<file path="config.mk">
export PLATFORM = asap7
export DESIGN_NAME = exc_ctrl
export DESIGN_NICKNAME = d
export VERILOG_FILES = /design/src/rtl/exc_ctrl.sv
export SDC_FILE = /design/constraint.sdc
export NUM_CORES = 1
export LEC_CHECK = 0
export BUFFER_PORTS_ARGS = -buffer_cell BUFx2_ASAP7_75t_R
export CAP_MARGIN = 15
export CORE_ASPECT_RATIO = 0.8
export CORE_MARGIN = 3
export CORE_UTILIZATION = 41
export CORNER = TC
export CTS_CLUSTER_SIZE = 24
export DETAILED_ROUTE_END_ITERATION = 8
export GPL_TIMING_DRIVEN = 1
export PLACE_DENSITY = 0.79
export RECOVER_POWER = 100
export SLEW_MARGIN = 20
export SYNTH_ARGS = -nofsm -noshare
export SYNTH_HDL_FRONTEND = slang
export SYNTH_SLANG_ARGS = --single-unit
</file>
<file path="constraint.sdc">
# times in ps, capacitances in fF
create_clock -name clk -period 310 [get_ports clk]
set_input_delay 77.5 -clock clk [delete_from_list [all_inputs] [get_ports clk]]
set_output_delay 77.5 -clock clk [all_outputs]
set_load 1 [all_outputs]
</file>
<file path="src/rtl/exc_ctrl.sv">
// Exception/interrupt sequencer in front of the CP0 register file: arbitrates syscall,
// interrupts and eret, stalls the pipeline, writes EPC/Cause/Status one per cycle, then redirects fetch.
module exc_ctrl #(
  parameter logic [31:0] EXC_VECTOR = 32'h0000_0040,
  parameter logic [31:0] CODE_INT   = 32'h0000_0001,
  parameter logic [31:0] CODE_SYS   = 32'h0000_0008
) (
  input  logic        clk,
  input  logic        rst,
  input  logic        inst_valid,
  input  logic [31:0] inst_pc,
  input  logic        is_syscall,
  input  logic        is_eret,
  input  logic [5:0]  int_pend,
  input  logic [5:0]  intimer,
  input  logic [31:0] cp0_status,
  input  logic [31:0] cp0_cause,
  input  logic [31:0] cp0_epc,
  output logic        cp0we,
  output logic [4:0]  cp0wAddr,
  output logic [31:0] cp0wData,
  output logic [31:0] excptype,
  output logic [31:0] epc,
  output logic        stall,
  output logic        flush,
  output logic        pc_sel,
  output logic [31:0] new_pc
);

  typedef enum logic [2:0] {IDLE, W_EPC, W_CAUSE, W_STATUS, REDIR, ERET} state_t;

  state_t      state, state_nx;
  logic [31:0] epc_nx, excptype_nx;
  logic        irq;
  logic        unused_bits;

  assign irq = cp0_status[0] & ~cp0_status[1] &
               ((|(int_pend & cp0_status[15:10])) | intimer[0]);

  assign unused_bits = ^{intimer[5:1], cp0_cause[15:10], cp0_cause[6:0], excptype[31:5]};

  always_ff @(posedge clk or negedge rst) begin
    if (!rst) begin
      state    <= IDLE;
      epc      <= '0;
      excptype <= '0;
    end else begin
      state    <= state_nx;
      epc      <= epc_nx;
      excptype <= excptype_nx;
    end
  end

  // IDLE decisions are gated by rst so that nothing pulses while reset is held
  always_comb begin
    state_nx    = state;
    epc_nx      = epc;
    excptype_nx = excptype;
    cp0we       = 1'b0;
    cp0wAddr    = 5'd0;
    cp0wData    = 32'h0;
    stall       = 1'b1;
    flush       = 1'b0;
    pc_sel      = 1'b0;
    new_pc      = 32'h0;
    case (state)
      IDLE: begin
        stall = 1'b0;
        if (rst && inst_valid) begin
          if (is_syscall) begin
            epc_nx      = inst_pc + 32'd4;
            excptype_nx = CODE_SYS;
            flush       = 1'b1;
            state_nx    = W_EPC;
          end else if (irq) begin
            epc_nx      = inst_pc;
            excptype_nx = CODE_INT;
            flush       = 1'b1;
            state_nx    = W_EPC;
          end else if (is_eret && cp0_status[1]) begin
            flush    = 1'b1;
            state_nx = ERET;
          end
        end
      end
      W_EPC: begin
        cp0we    = 1'b1;
        cp0wAddr = 5'd14;
        cp0wData = epc;
        state_nx = W_CAUSE;
      end
      W_CAUSE: begin
        cp0we    = 1'b1;
        cp0wAddr = 5'd13;
        cp0wData = {cp0_cause[31:16], int_pend, cp0_cause[9:7], excptype[4:0], 2'b00};
        state_nx = W_STATUS;
      end
      W_STATUS: begin
        cp0we    = 1'b1;
        cp0wAddr = 5'd12;
        cp0wData = cp0_status | 32'h2;
        state_nx = REDIR;
      end
      REDIR: begin
        pc_sel      = 1'b1;
        new_pc      = EXC_VECTOR;
        flush       = 1'b1;
        epc_nx      = '0;
        excptype_nx = '0;
        state_nx    = IDLE;
      end
      ERET: begin
        cp0we       = 1'b1;
        cp0wAddr    = 5'd12;
        cp0wData    = cp0_status & ~32'h2;
        pc_sel      = 1'b1;
        new_pc      = cp0_epc;
        epc_nx      = '0;
        excptype_nx = '0;
        state_nx    = IDLE;
      end
      default: begin
        state_nx    = IDLE;
        epc_nx      = '0;
        excptype_nx = '0;
      end
    endcase
  end

endmodule
</file>
==> results of run 1 <==
## metrics by stage
step           TNS, ps  setup slack, ps
2_1_floorplan        0            0.469
3_3_place_gp     -11.1            -11.1
3_5_place_dp     -14.0            -10.9
4_1_cts          -2748            -53.8
5_1_grt          -3956            -60.2
6_report         -3252            -55.9
## synthesized netlist by cell type, types with 6 or more instances
cell type	count	area share [%]
XOR2x2_ASAP7_75t_R	20	5.7
NAND2x1_ASAP7_75t_R	6	0.94
AND3x1_ASAP7_75t_R	60	9.4
DFFASRHQNx1_ASAP7_75t_R	37	25
AO21x1_ASAP7_75t_R	49	7.7
INVx1_ASAP7_75t_R	40	3.1
AO22x1_ASAP7_75t_R	59	14
AND2x2_ASAP7_75t_R	43	6.7
AND4x1_ASAP7_75t_R	16	2.9
BUFx2_ASAP7_75t_R	61	8.0
NOR2x1_ASAP7_75t_R	6	0.94
AO22x2_ASAP7_75t_R	13	3.4
AND5x1_ASAP7_75t_R	8	1.7
## kinds of logic after synthesis
group,synth area share [%]
compound gates,29.8
xor+xnor,8.14
flops,25.1
other cells,0.157
buf+inv,13.1
simple gates,23.7
## layer usage
metal | vias up | GRT usage [%]
M1 | 2153 | -
M2 | 2987 | 16.8
M3 | 598 | 14.8
M4 | 137 | 6.27
M5 | 0 | 5.62
M6 | 0 | 0
M7 | - | 0
## report_power, final
part / internal (mW) / leakage, nW / switching (mW)
sequential: 0.182 / 5.79 / 0.0190
combinational: 0.560 / 67.0 / 0.468
clock: 0.0342 / 0.904 / 0.0539
## registers in the layout, indices dropped and copies added, names as in the netlist
register and count:
state 3, epc 32, excptype 2
## final timing paths
| kind | start | depth (start not counted) | slack (ps) | endpoint |
|---|---|---|---|---|
| max in group asynchronous | rst | 2 | 204 | excptype[0] |
| setup reg to reg | state[2] | 9 | -22 | epc[19] |
| hold / removal | inst_pc[25] | 3 | 49 | epc[25] |
| hold reg to reg | excptype[0] | 1 | 58 | excptype[0] |
| min in group asynchronous | rst | 2 | 65 | epc[0] |
| setup / recovery | state[1] | 7 | -56 | cp0wData[31] |
## cell type report
cell class                 instances  area (um2)  share of cell area (%)
multi-input combinational        313        35.0                    42.3
timing repair buffer             299        25.9                    31.3
sequential                        37        14.0                    16.9
tie                               68        2.97                    3.59
tap                               74        2.16                    2.60
inverter                          42        1.97                    2.38
clock buffer                       5       0.510                   0.616
clock inverter                     3       0.262                   0.317
## critical path, stage by stage (launching register included)
cell,delay [ps]
DFFASRHQNx1_ASAP7_75t_R,63
BUFx6f_ASAP7_75t_R,26
BUFx6f_ASAP7_75t_R,23
AND2x2_ASAP7_75t_R,21
AO21x1_ASAP7_75t_R,21
AO22x1_ASAP7_75t_R,27
AO22x1_ASAP7_75t_R,27
BUFx2_ASAP7_75t_R,21
## what timing repair did
item,4_1_cts,5_1_grt
cloned,10,4
gates resized for setup,60,41
hold endpoints to repair,0,0
pin swaps,11,20
endpoints found under the setup margin,84,105
setup buffers,13,6
==> impl_summary.md, run 1 <==
Floorplanning
The core footprint is 130 um2. The number of top-level design ports is 282. The overall die width is 19.1 um. The placement row count is 37. The initial cell density of the core is about 43%.

The total die area is ~310 um2. The floorplan step set the die height to around 16 um.

Cells and area
The total number of nets in the final design is 911. For this run, the share of the core covered by cells in the final layout is 63.7%. Of the cells placed in the final design, the portion with a size suffix greater than 1 is 54.4%. The final instance area is 82.8 um2. Leaving out fill and tap cells, the most frequent cell in the layout is BUFx2_ASAP7_75t_R. The area growth from synthesis to final layout is 48.2%.

In the layout the commonest cells are BUFx2_ASAP7_75t_R, AND3x1_ASAP7_75t_R, AO22x1_ASAP7_75t_R, AO21x1_ASAP7_75t_R, BUFx3_ASAP7_75t_R. Excluding fillers, the count of instances in the completed layout stands at 841. The filler cells instantiated in the layout total 667.

The number of antenna diodes in the final layout is 0.

Critical path
STA classifies the critical path startpoint as a register. The critical path in this run is classified as reg2out. Of all nets on the critical path, the largest fanout is 10. STA puts the critical path data arrival time at 288 ps. The endpoint kind of the worst setup timing path is an output port.

Data on the critical path is required at its endpoint by around 230 ps.

Status
The checks that failed: negative setup slack. The flow ran to the end, but the final reports show violations.

Drt
For this block, wires on M2 add up to 777 um. The detail-routed net length per standard cell is 2.91 um. The first routing iteration left 144 violations.

The number of DRC violations after detailed routing is 0. In this run the remaining antenna-violating nets after routing total 0. Signal routing reaches up to M5. The routed design uses 448 um of M4 wire. The number of optimization iterations in the first detailed-route pass is 4. The routed wire length is 2450 um. Using the TritonRoute via totals, the vias-per-cell ratio works out to 6.99. The total number of vias is 5875. The M3 wire length is 946 um.

Clock network
Buffers inserted to repair hold after CTS numbered 0. The clock tree root driver cell is BUFx4_ASAP7_75t_R. The H-tree was split into 2 levels.

The clock insertion delay at the later pin of the skew report is 57 ps. The number of buffers on the longest clock path is 2. The number of buffers added by the clock tree synthesis step is 5. The number of sinks driven by the clock tree is 37. TritonCTS built the clock tree. The clock transition at the registers of the reported paths is ~25 ps.

Synth
The mean instance size in the synthesized netlist is about 0.12 um2. Counting flops and latches in the post-synthesis netlist gives 37. For this run, the number of Yosys warnings is 1.

The portion of the post-synthesis area used by sequential elements is 25.1%. The most instantiated flip-flop cell in the synthesis netlist is DFFASRHQNx1_ASAP7_75t_R. The share of flip-flops with an asynchronous set or reset is 100%. The post-synthesis cell count is 463. The distinct cell type count of the synthesized netlist is 36. The total standard cell area after synthesis is 55.9 um2.

Power and ir drop
Total power for the finished layout comes to 1.32 mW. The maximum ir drop on the vdd rail is around 0.0058 V. The reported leakage power is 73.7 nW. The total power density per cell area is roughly 16000 nW/um2.

STA
Hold timing on the final database bottoms out at a slack of 49.5 ps. The setup violation total in the final timing report is 105. In this run the tightest slew margin relative to its limit is between 40% and 50%.

The final period utilization is 118%. Timing would allow up to 2730 MHz. Setup repair after global routing could not meet its margin everywhere. At the pin with the least slew margin, the transition time is roughly 170 ps. Once routing completed, OpenROAD measured the worst setup slack at -55.9 ps. The smallest clock period supported by the final layout is computed as roughly 370 ps. The max-slew violation count is 0. Clock skew on the completed layout was measured at 2.93 ps.

The final number of hold-violating endpoints is 0.

Global routing
Entering global routing, the biggest net connects 38 pins. Global routing used 8.72% of the available tracks across all layers. The first global-routing pass estimated 3350 um of wire.

The remaining global-route overflow is 0. The number of global-route vias before repair is 5345.

Placed design
The congestion estimate from routability-driven global placement came to 0.564. The number of buffers inserted by port buffering is 232. The post-place instance area is 75.9 um2. The cell count after placement is 800. Summed over all nets, the half-perimeter wirelength after detailed placement is 1990 um.

Job
The max-cap check violation count is 0.

Hold path
The tightest min-delay check is of the in2reg type.
Power figures use the tool's default switching activity.
==> run 2: changes to the inputs <==
- PLACE_DENSITY: 0.79 -> 0.8
==> run 2 against run 1 <==
The run still ends with negative setup slack unresolved. Maximum frequency shrank 3.0%. First-iteration DRC count grew 2.8%. Clock power increased by 23%. Routed wire length increased by 2.1%.
==> impl_summary.md, run 2 (synthesized netlist as in run 1, its figures left out) <==
Global routing
The first-pass GRT wire length is 3320 um. The number of global-route vias before repair is ~5200. The largest net degree at the start of global routing is 38. Across every metal layer, demand over resource in global routing totals ~8.6%. The remaining global-route overflow is 0.

Drt
The final layout contains routed wiring with a total length of between 2000 and 3000 um. The final route contains 5977 vias. The count of antenna-violating nets left after detailed routing is 0. The detailed router finished its first iteration with about 150 violations. The number of optimization iterations in the first detailed-route pass is 3. The detail-routed net length per standard cell is a little under 3 um. The per-cell via count in the routed design is 7.07. The number of DRC violations after detailed routing is 0.

STA
The final hold slack is 50.1 ps. The final critical path time including I/O delays and setup is approximately 380 ps. The fmax is 2650 MHz. Dividing the final minimum period by the clock period gives 122%.

The worst pin sits at a relative slew slack of a little under half. Setup repair after global routing could not meet its margin everywhere. At the pin with the least slew margin, the transition time is approximately 170 ps.

The setup slack of the critical path after layout is -67.2 ps. The post-route clock skew is 3.21 ps. The max-slew violation count is 0. The setup violation total in the final timing report is between 100 and 150. The final number of hold-violating endpoints is 0.

Cells and area
The area growth from synthesis to final layout is 52.2%. Leaving out fill and tap cells, the most frequent cell in the layout is BUFx2_ASAP7_75t_R. The total number of nets in the final design is about 920. 0 antenna diodes ended up in the layout. Leaving out fill and tap cells, the most frequent cells in the layout are BUFx2_ASAP7_75t_R, BUFx3_ASAP7_75t_R, AND3x1_ASAP7_75t_R, AO22x1_ASAP7_75t_R, AO21x1_ASAP7_75t_R. epc holds more flip-flops than any other register. After the flow finishes, the layout carries non-filler instances totaling 845. The ratio of cells with drive above 1 in the final layout is approximately 55%. The register with the most flip-flops in the layout has 32 of them. In the final layout, the registers with the most flip-flops are epc (32), state (3), excptype (2).

Placed design
The routability congestion estimate is around 0.56. The number of buffers inserted by port buffering is 232. In this run, placement finished with an instance count of 804. Detailed placement ended at an HPWL of 2010 um.

Clock network
The clock tree from TritonCTS is built. The clock tree synthesis step divided the H-tree into 2 levels. At the later pin of the worst-skew pair, clock insertion delay measures 56 ps.

Clock tree synthesis selected as its root buffer the cell BUFx4_ASAP7_75t_R. No sink is reached through more buffers than the 2 on the longest clock path. The clock transition at the registers of the reported paths is 24 ps.

The number of sinks driven by the clock tree is 37. The number of buffers added by the clock tree synthesis step is 5.

Floorplanning
The number of top-level design ports is 282. The initial cell density of the core is 43.0%. The die covers around 310 um2. The placement row count is 37. After floorplanning, the core was sized to cover 130 um2.

The die is about 16 um tall. In this run the horizontal extent of the chip is 19.1 um.

Critical path
STA classifies the critical path endpoint as an output port. The type of origin of the critical path is a register. Along the worst path, the maximum fanout reaches 15. At the worst endpoint, the required time is 233 ps.

The worst setup path is of the reg2out kind. The data arrival time of the critical path is 300 ps.

Hold path
The class of the most critical hold timing path is in2reg.

Power and ir drop
Across the VDD grid, the largest voltage drop is 0.00615 V. The reported leakage power is roughly 80 nW. The total power density per cell area is 16100 nW/um2.

Status
The flow ran to the end, but the final reports show violations. The final reports fail on negative setup slack.

Job
The max-cap check violation count is 0.
[run 2: cell types whose count changed in the layout (fill, tap and decap cells not counted), sizes merged]
| cell | before | now |
|---|---|---|
| BUF | 304 | 311 |
| INV | 45 | 42 |
[run 2: path summary, 6_finish.rpt]
kind / start / to / slack [ps] / depth (start not counted)
setup / recovery: state[1] / cp0wData[19] / -67 / 7
hold / removal: inst_pc[25] / epc[25] / 50 / 3
setup reg to reg: state[2] / epc[17] / -35 / 11
hold reg to reg: excptype[0] / excptype[0] / 58 / 1
max in group asynchronous: rst / epc[22] / 202 / 2
min in group asynchronous: rst / epc[1] / 68 / 2
[run 2: final cells by class]
| class | count | area [um2] |
|---|---|---|
| Multi-Input combinational cell | 313 | 35.8 |
| Clock buffer | 8 | 0.991 |
| Fill cell | 679 | 45.0 |
| Sequential cell | 37 | 14.0 |
| Tap cell | 74 | 2.16 |
| Tie cell | 68 | 2.97 |
| Inverter | 42 | 1.94 |
| Timing Repair Buffer | 303 | 27.2 |
[run 2: critical path, stage by stage (launching register included)]
cell                     delay, ps
DFFASRHQNx1_ASAP7_75t_R         71
BUFx3_ASAP7_75t_R               30
BUFx12f_ASAP7_75t_R             21
AND2x2_ASAP7_75t_R              23
AO21x1_ASAP7_75t_R              22
AO22x1_ASAP7_75t_R              26
AO22x1_ASAP7_75t_R              26
BUFx2_ASAP7_75t_R               20
[run 2: timing repair]
| item | in CTS | in global routing |
|---|---|---|
| setup buffers | 6 | 14 |
| pin swaps | 4 | 37 |
| endpoints found under the hold margin | 0 | 0 |
| setup endpoints to repair | 71 | 101 |
| hold buffers | 0 | 0 |
| cloned | 5 | 11 |
| resized for setup | 55 | 98 |
[run 2: metrics by stage]
step	power [mW]	instance area, um2	setup slack, ps	util (%)	TNS [ps]
floorplan	0.782	58.8	0.469	-	0
global placement	1.03	76.4	-9.15	58.8	-9.15
detailed placement	1.04	76.4	-11.1	58.8	-19.4
CTS	1.23	80.3	-61.5	61.8	-2987
global route	1.42	85.0	-74.4	65.4	-4719
finish	1.37	85.0	-67.2	65.4	-4017
[run 2: power by group]
| group | switching (mW) | internal, mW |
|---|---|---|
| sequential | 0.0224 | 0.182 |
| combinational | 0.477 | 0.581 |
| clock | 0.0490 | 0.0593 |
[run 2: metal layers]
| metal | track usage, % | share of wire [%] | wire, um | vias up |
|---|---|---|---|---|
| M5 | 5.14 | 10 | 252 | 0 |
| M3 | 14.9 | 41 | 1020 | 551 |
| M7 | 0 | 0 | 0 | - |
| M1 | - | - | - | 2162 |
| M2 | 16.2 | 31 | 779 | 3124 |
| M6 | 0 | 0 | 0 | 0 |
| M4 | 6.57 | 18 | 450 | 140 |
==> run 3: changes to the inputs <==
- CORE_MARGIN: 3 -> 1
==> run 3 against run 2 <==
The flow still finishes with violations (negative setup slack). Hold slack better by 1.9 ps. Maximum frequency increased by 3.1%. Sequential share of layout area grew 0.11 points. Setup slack improved by 11 ps. Critical path depth is the same. Sequential cell count did not move. Clock power down 15%. Global-route usage is 3.1 points higher. Largest power group unchanged. Highest routed layer unchanged.
==> impl_summary.md, run 3 (synthesized netlist as in run 1, its figures left out) <==
Status
The final reports fail on negative setup slack. The run finished, with violations left.

Drt
The first TritonRoute pass finished after 4 iterations. In the detailed route, the total length drawn on M3 is 870 um. Once detail routing completed, the nets flagged for antenna violations numbered 0. The detail-routed net length per standard cell is 2.30 um. In this run the top signal layer used is M5. The total number of vias is between 5000 and 6000. In the detailed route, the total length drawn on M4 is 290 um. The per-cell via count in the routed design is 6.86. In the routed design, unresolved DRC markers number 0. The DRC marker count from the first detailed-route iteration is 87.

The routed wire length is 1940 um. After detailed routing, the wire length on M2 is 663 um.

Clock network
The clock tree root driver cell is BUFx4_ASAP7_75t_R. Clock-pin slew was measured on the worst setup and hold paths at around 23 ps. CTS saw 37 sinks.

The number of buffers on the longest clock path is 2. In this run the number of H-tree levels came out at 2. Buffers inserted to repair hold after CTS numbered 0. TritonCTS built the clock tree. The clock insertion delay at the later pin of the skew report is about 56 ps. In this run, CTS created clock tree buffers numbering 5.

Cells and area
The fill cell instance count of the final layout is 709. Ranked by flip-flop count, first place goes to epc. Leaving out fill and tap cells, the most frequent cell in the layout is BUFx2_ASAP7_75t_R. Summing all multi-input logic gate instances after layout gives about 36 um2.

Summing all non-filler instances in the final layout gives an area of roughly 84 um2. The total number of nets in the final design is 913. The top cell types in the final layout, fill and taps aside, are BUFx2_ASAP7_75t_R, BUFx3_ASAP7_75t_R, AND3x1_ASAP7_75t_R, AO22x1_ASAP7_75t_R, AO21x1_ASAP7_75t_R. The number of antenna diodes in the final layout is 0. The ratio of cells with drive above 1 in the final layout is around 55%. The largest registers in the layout are epc (32), state (3), excptype (2).

The sequential cell area in the final layout is around 14 um2. From synthesis to final layout, the design area changed by 51.1%. The number of flip-flops in the largest register is 32.

Floorplanning
The core region is 134 um2. The placement row count is 38. The die covers 187 um2.

The initial cell density of the core is a little over two fifths. The number of top-level design ports is 282. The overall die width is 15.1 um. The die is ~12 um tall.

STA
After layout, the minimum clock period comes to 366 ps. The setup slack of the critical path after layout is -55.8 ps. At the pin with the least slew margin, the transition time is between 150 and 200 ps. Setup repair after global routing could not meet its margin everywhere. The setup violation total in the final timing report is 104. Derived from the worst setup path, the maximum achievable clock frequency is 2730 MHz. The final number of hold-violating endpoints is 0. The worst pin sits at a relative slew slack of 49.2%. The clock arrives with slightly below 3 ps of skew. The final period utilization is 118%. The max-slew violation count is 0.

Power and ir drop
After layout, the design draws a total of 1.36 mW. The analysis attributes to net switching a power of 543 uW. In this run the static leakage power is 76.7 nW. Net switching is between 30 and 40% of the power. For this design the ratio of total power to cell area is about 16000 nW/um2.

Registers are responsible for 14.9% of the overall power. IR analysis of the VDD net gives a maximum drop of about 0.0051 V. The share of total power dissipated in combinational logic is 78.3%.

Internal power comes to 815 uW. The share of total power dissipated in the clock network is 6.8%.

Hold path
The worst hold path belongs to the class in2reg. The source of the worst hold timing path is inst_pc[31].

Placed design
Once placement finished, the instance area stood at 76.1 um2. At the end of routability-driven placement, the weighted congestion stood at 0.586. The half-perimeter wire length after placement is 1500 um. Port buffering added 232 buffers.

Critical path
Traced cell by cell, the critical path runs through BUFx3 > BUFx6f > AND2x2 > AO21x1 > AO22x1 > AO22x2 > BUFx3. The worst setup path startpoint is state[1]. In this run the critical register-to-register path is launched from state[1]. The critical setup path kind is reg2out.

The highest fanout seen on the critical path is 6. The worst setup path is captured at an output port. The largest incremental delay on the critical path is 63 ps. Counting stages on the worst path, the most repeated cell is BUFx3_ASAP7_75t_R. The type of origin of the critical path is a register. The flop-to-flop setup slack is -28 ps. STA puts the critical path data arrival time at 288 ps. On the critical path, the stage with the largest delay is an instance of DFFASRHQNx1_ASAP7_75t_R.

At the worst endpoint, the required time is about 230 ps.

Global routing
The number of global-route vias before repair is roughly 5300. In the global route stage, overall resource usage came out at 11.7%. Summed over all layers, the global routing overflow is 0. The first global-routing pass estimated 2800 um of wire. Entering global routing, the biggest net connects 41 pins.

Job
Max-cap violations in this run came to 0.
-- run 3: critical path: cells and delay by family, from the launching register on --
kind	cells	cell delay [ps]
simple gates	1	21
flops	1	63
compound gates	3	74
buf+inv	3	72
-- run 3: timing repair --
action,4_1_cts,5_1_grt
cloned,8,8
gates resized for setup,88,51
setup buffers,10,12
setup endpoints to repair,71,105
pin swaps,41,23
-- run 3: stage by stage --
| stage | instances | util (%) | hold slack (ps) | setup slack [ps] | setup TNS (ps) |
|---|---|---|---|---|---|
| floorplan | 529 | - | 56.0 | 0.469 | 0 |
| global placement | 801 | 57.0 | 58.1 | -10.6 | -10.6 |
| detailed placement | 801 | 57.0 | 59.6 | -12.0 | -16.1 |
| CTS | 827 | 60.7 | 51.5 | -51.7 | -2985 |
| global route | 845 | 63.2 | 51.0 | -60.1 | -3961 |
| finish | 845 | 63.2 | 52.0 | -55.8 | -3291 |
-- run 3: area by class of cell --
cell class              count  area share, %
well taps                  76           2.62
multi-input cells         313           43.1
inverters                  42           2.33
clock inverters             2          0.190
repair buffers            301           30.8
tie cells                  68           3.52
flip-flops and latches     37           16.6
clock buffers               6          0.811
-- run 3: power by group through the flow --
stage / Sequential (mW) / Clock, mW / Combinational, mW
5_1_grt: 0.205 / 0.0963 / 1.11
4_1_cts: 0.201 / 0.0922 / 0.951
3_5_place_dp: 0.207 / 0 / 0.812
6_report: 0.203 / 0.0923 / 1.06
3_3_place_gp: 0.206 / 0 / 0.803
2_1_floorplan: 0.203 / 0 / 0.580
-- run 3: final timing paths --
path                       depth (start not counted)            to
setup / recovery                                   7  cp0wData[13]
hold / removal                                     3       epc[31]
setup reg to reg                                  10       epc[19]
hold reg to reg                                    1   excptype[0]
max in group asynchronous                          2       epc[19]
min in group asynchronous                          2        epc[2]
-- run 3: per-layer routing --
layer | GRT usage (%) | up-vias
M1 | - | 2159
M2 | 26.3 | 2973
M3 | 22.6 | 548
M4 | 4.45 | 118
M5 | 3.85 | 0
M6 | 0 | 0
M7 | 0 | -
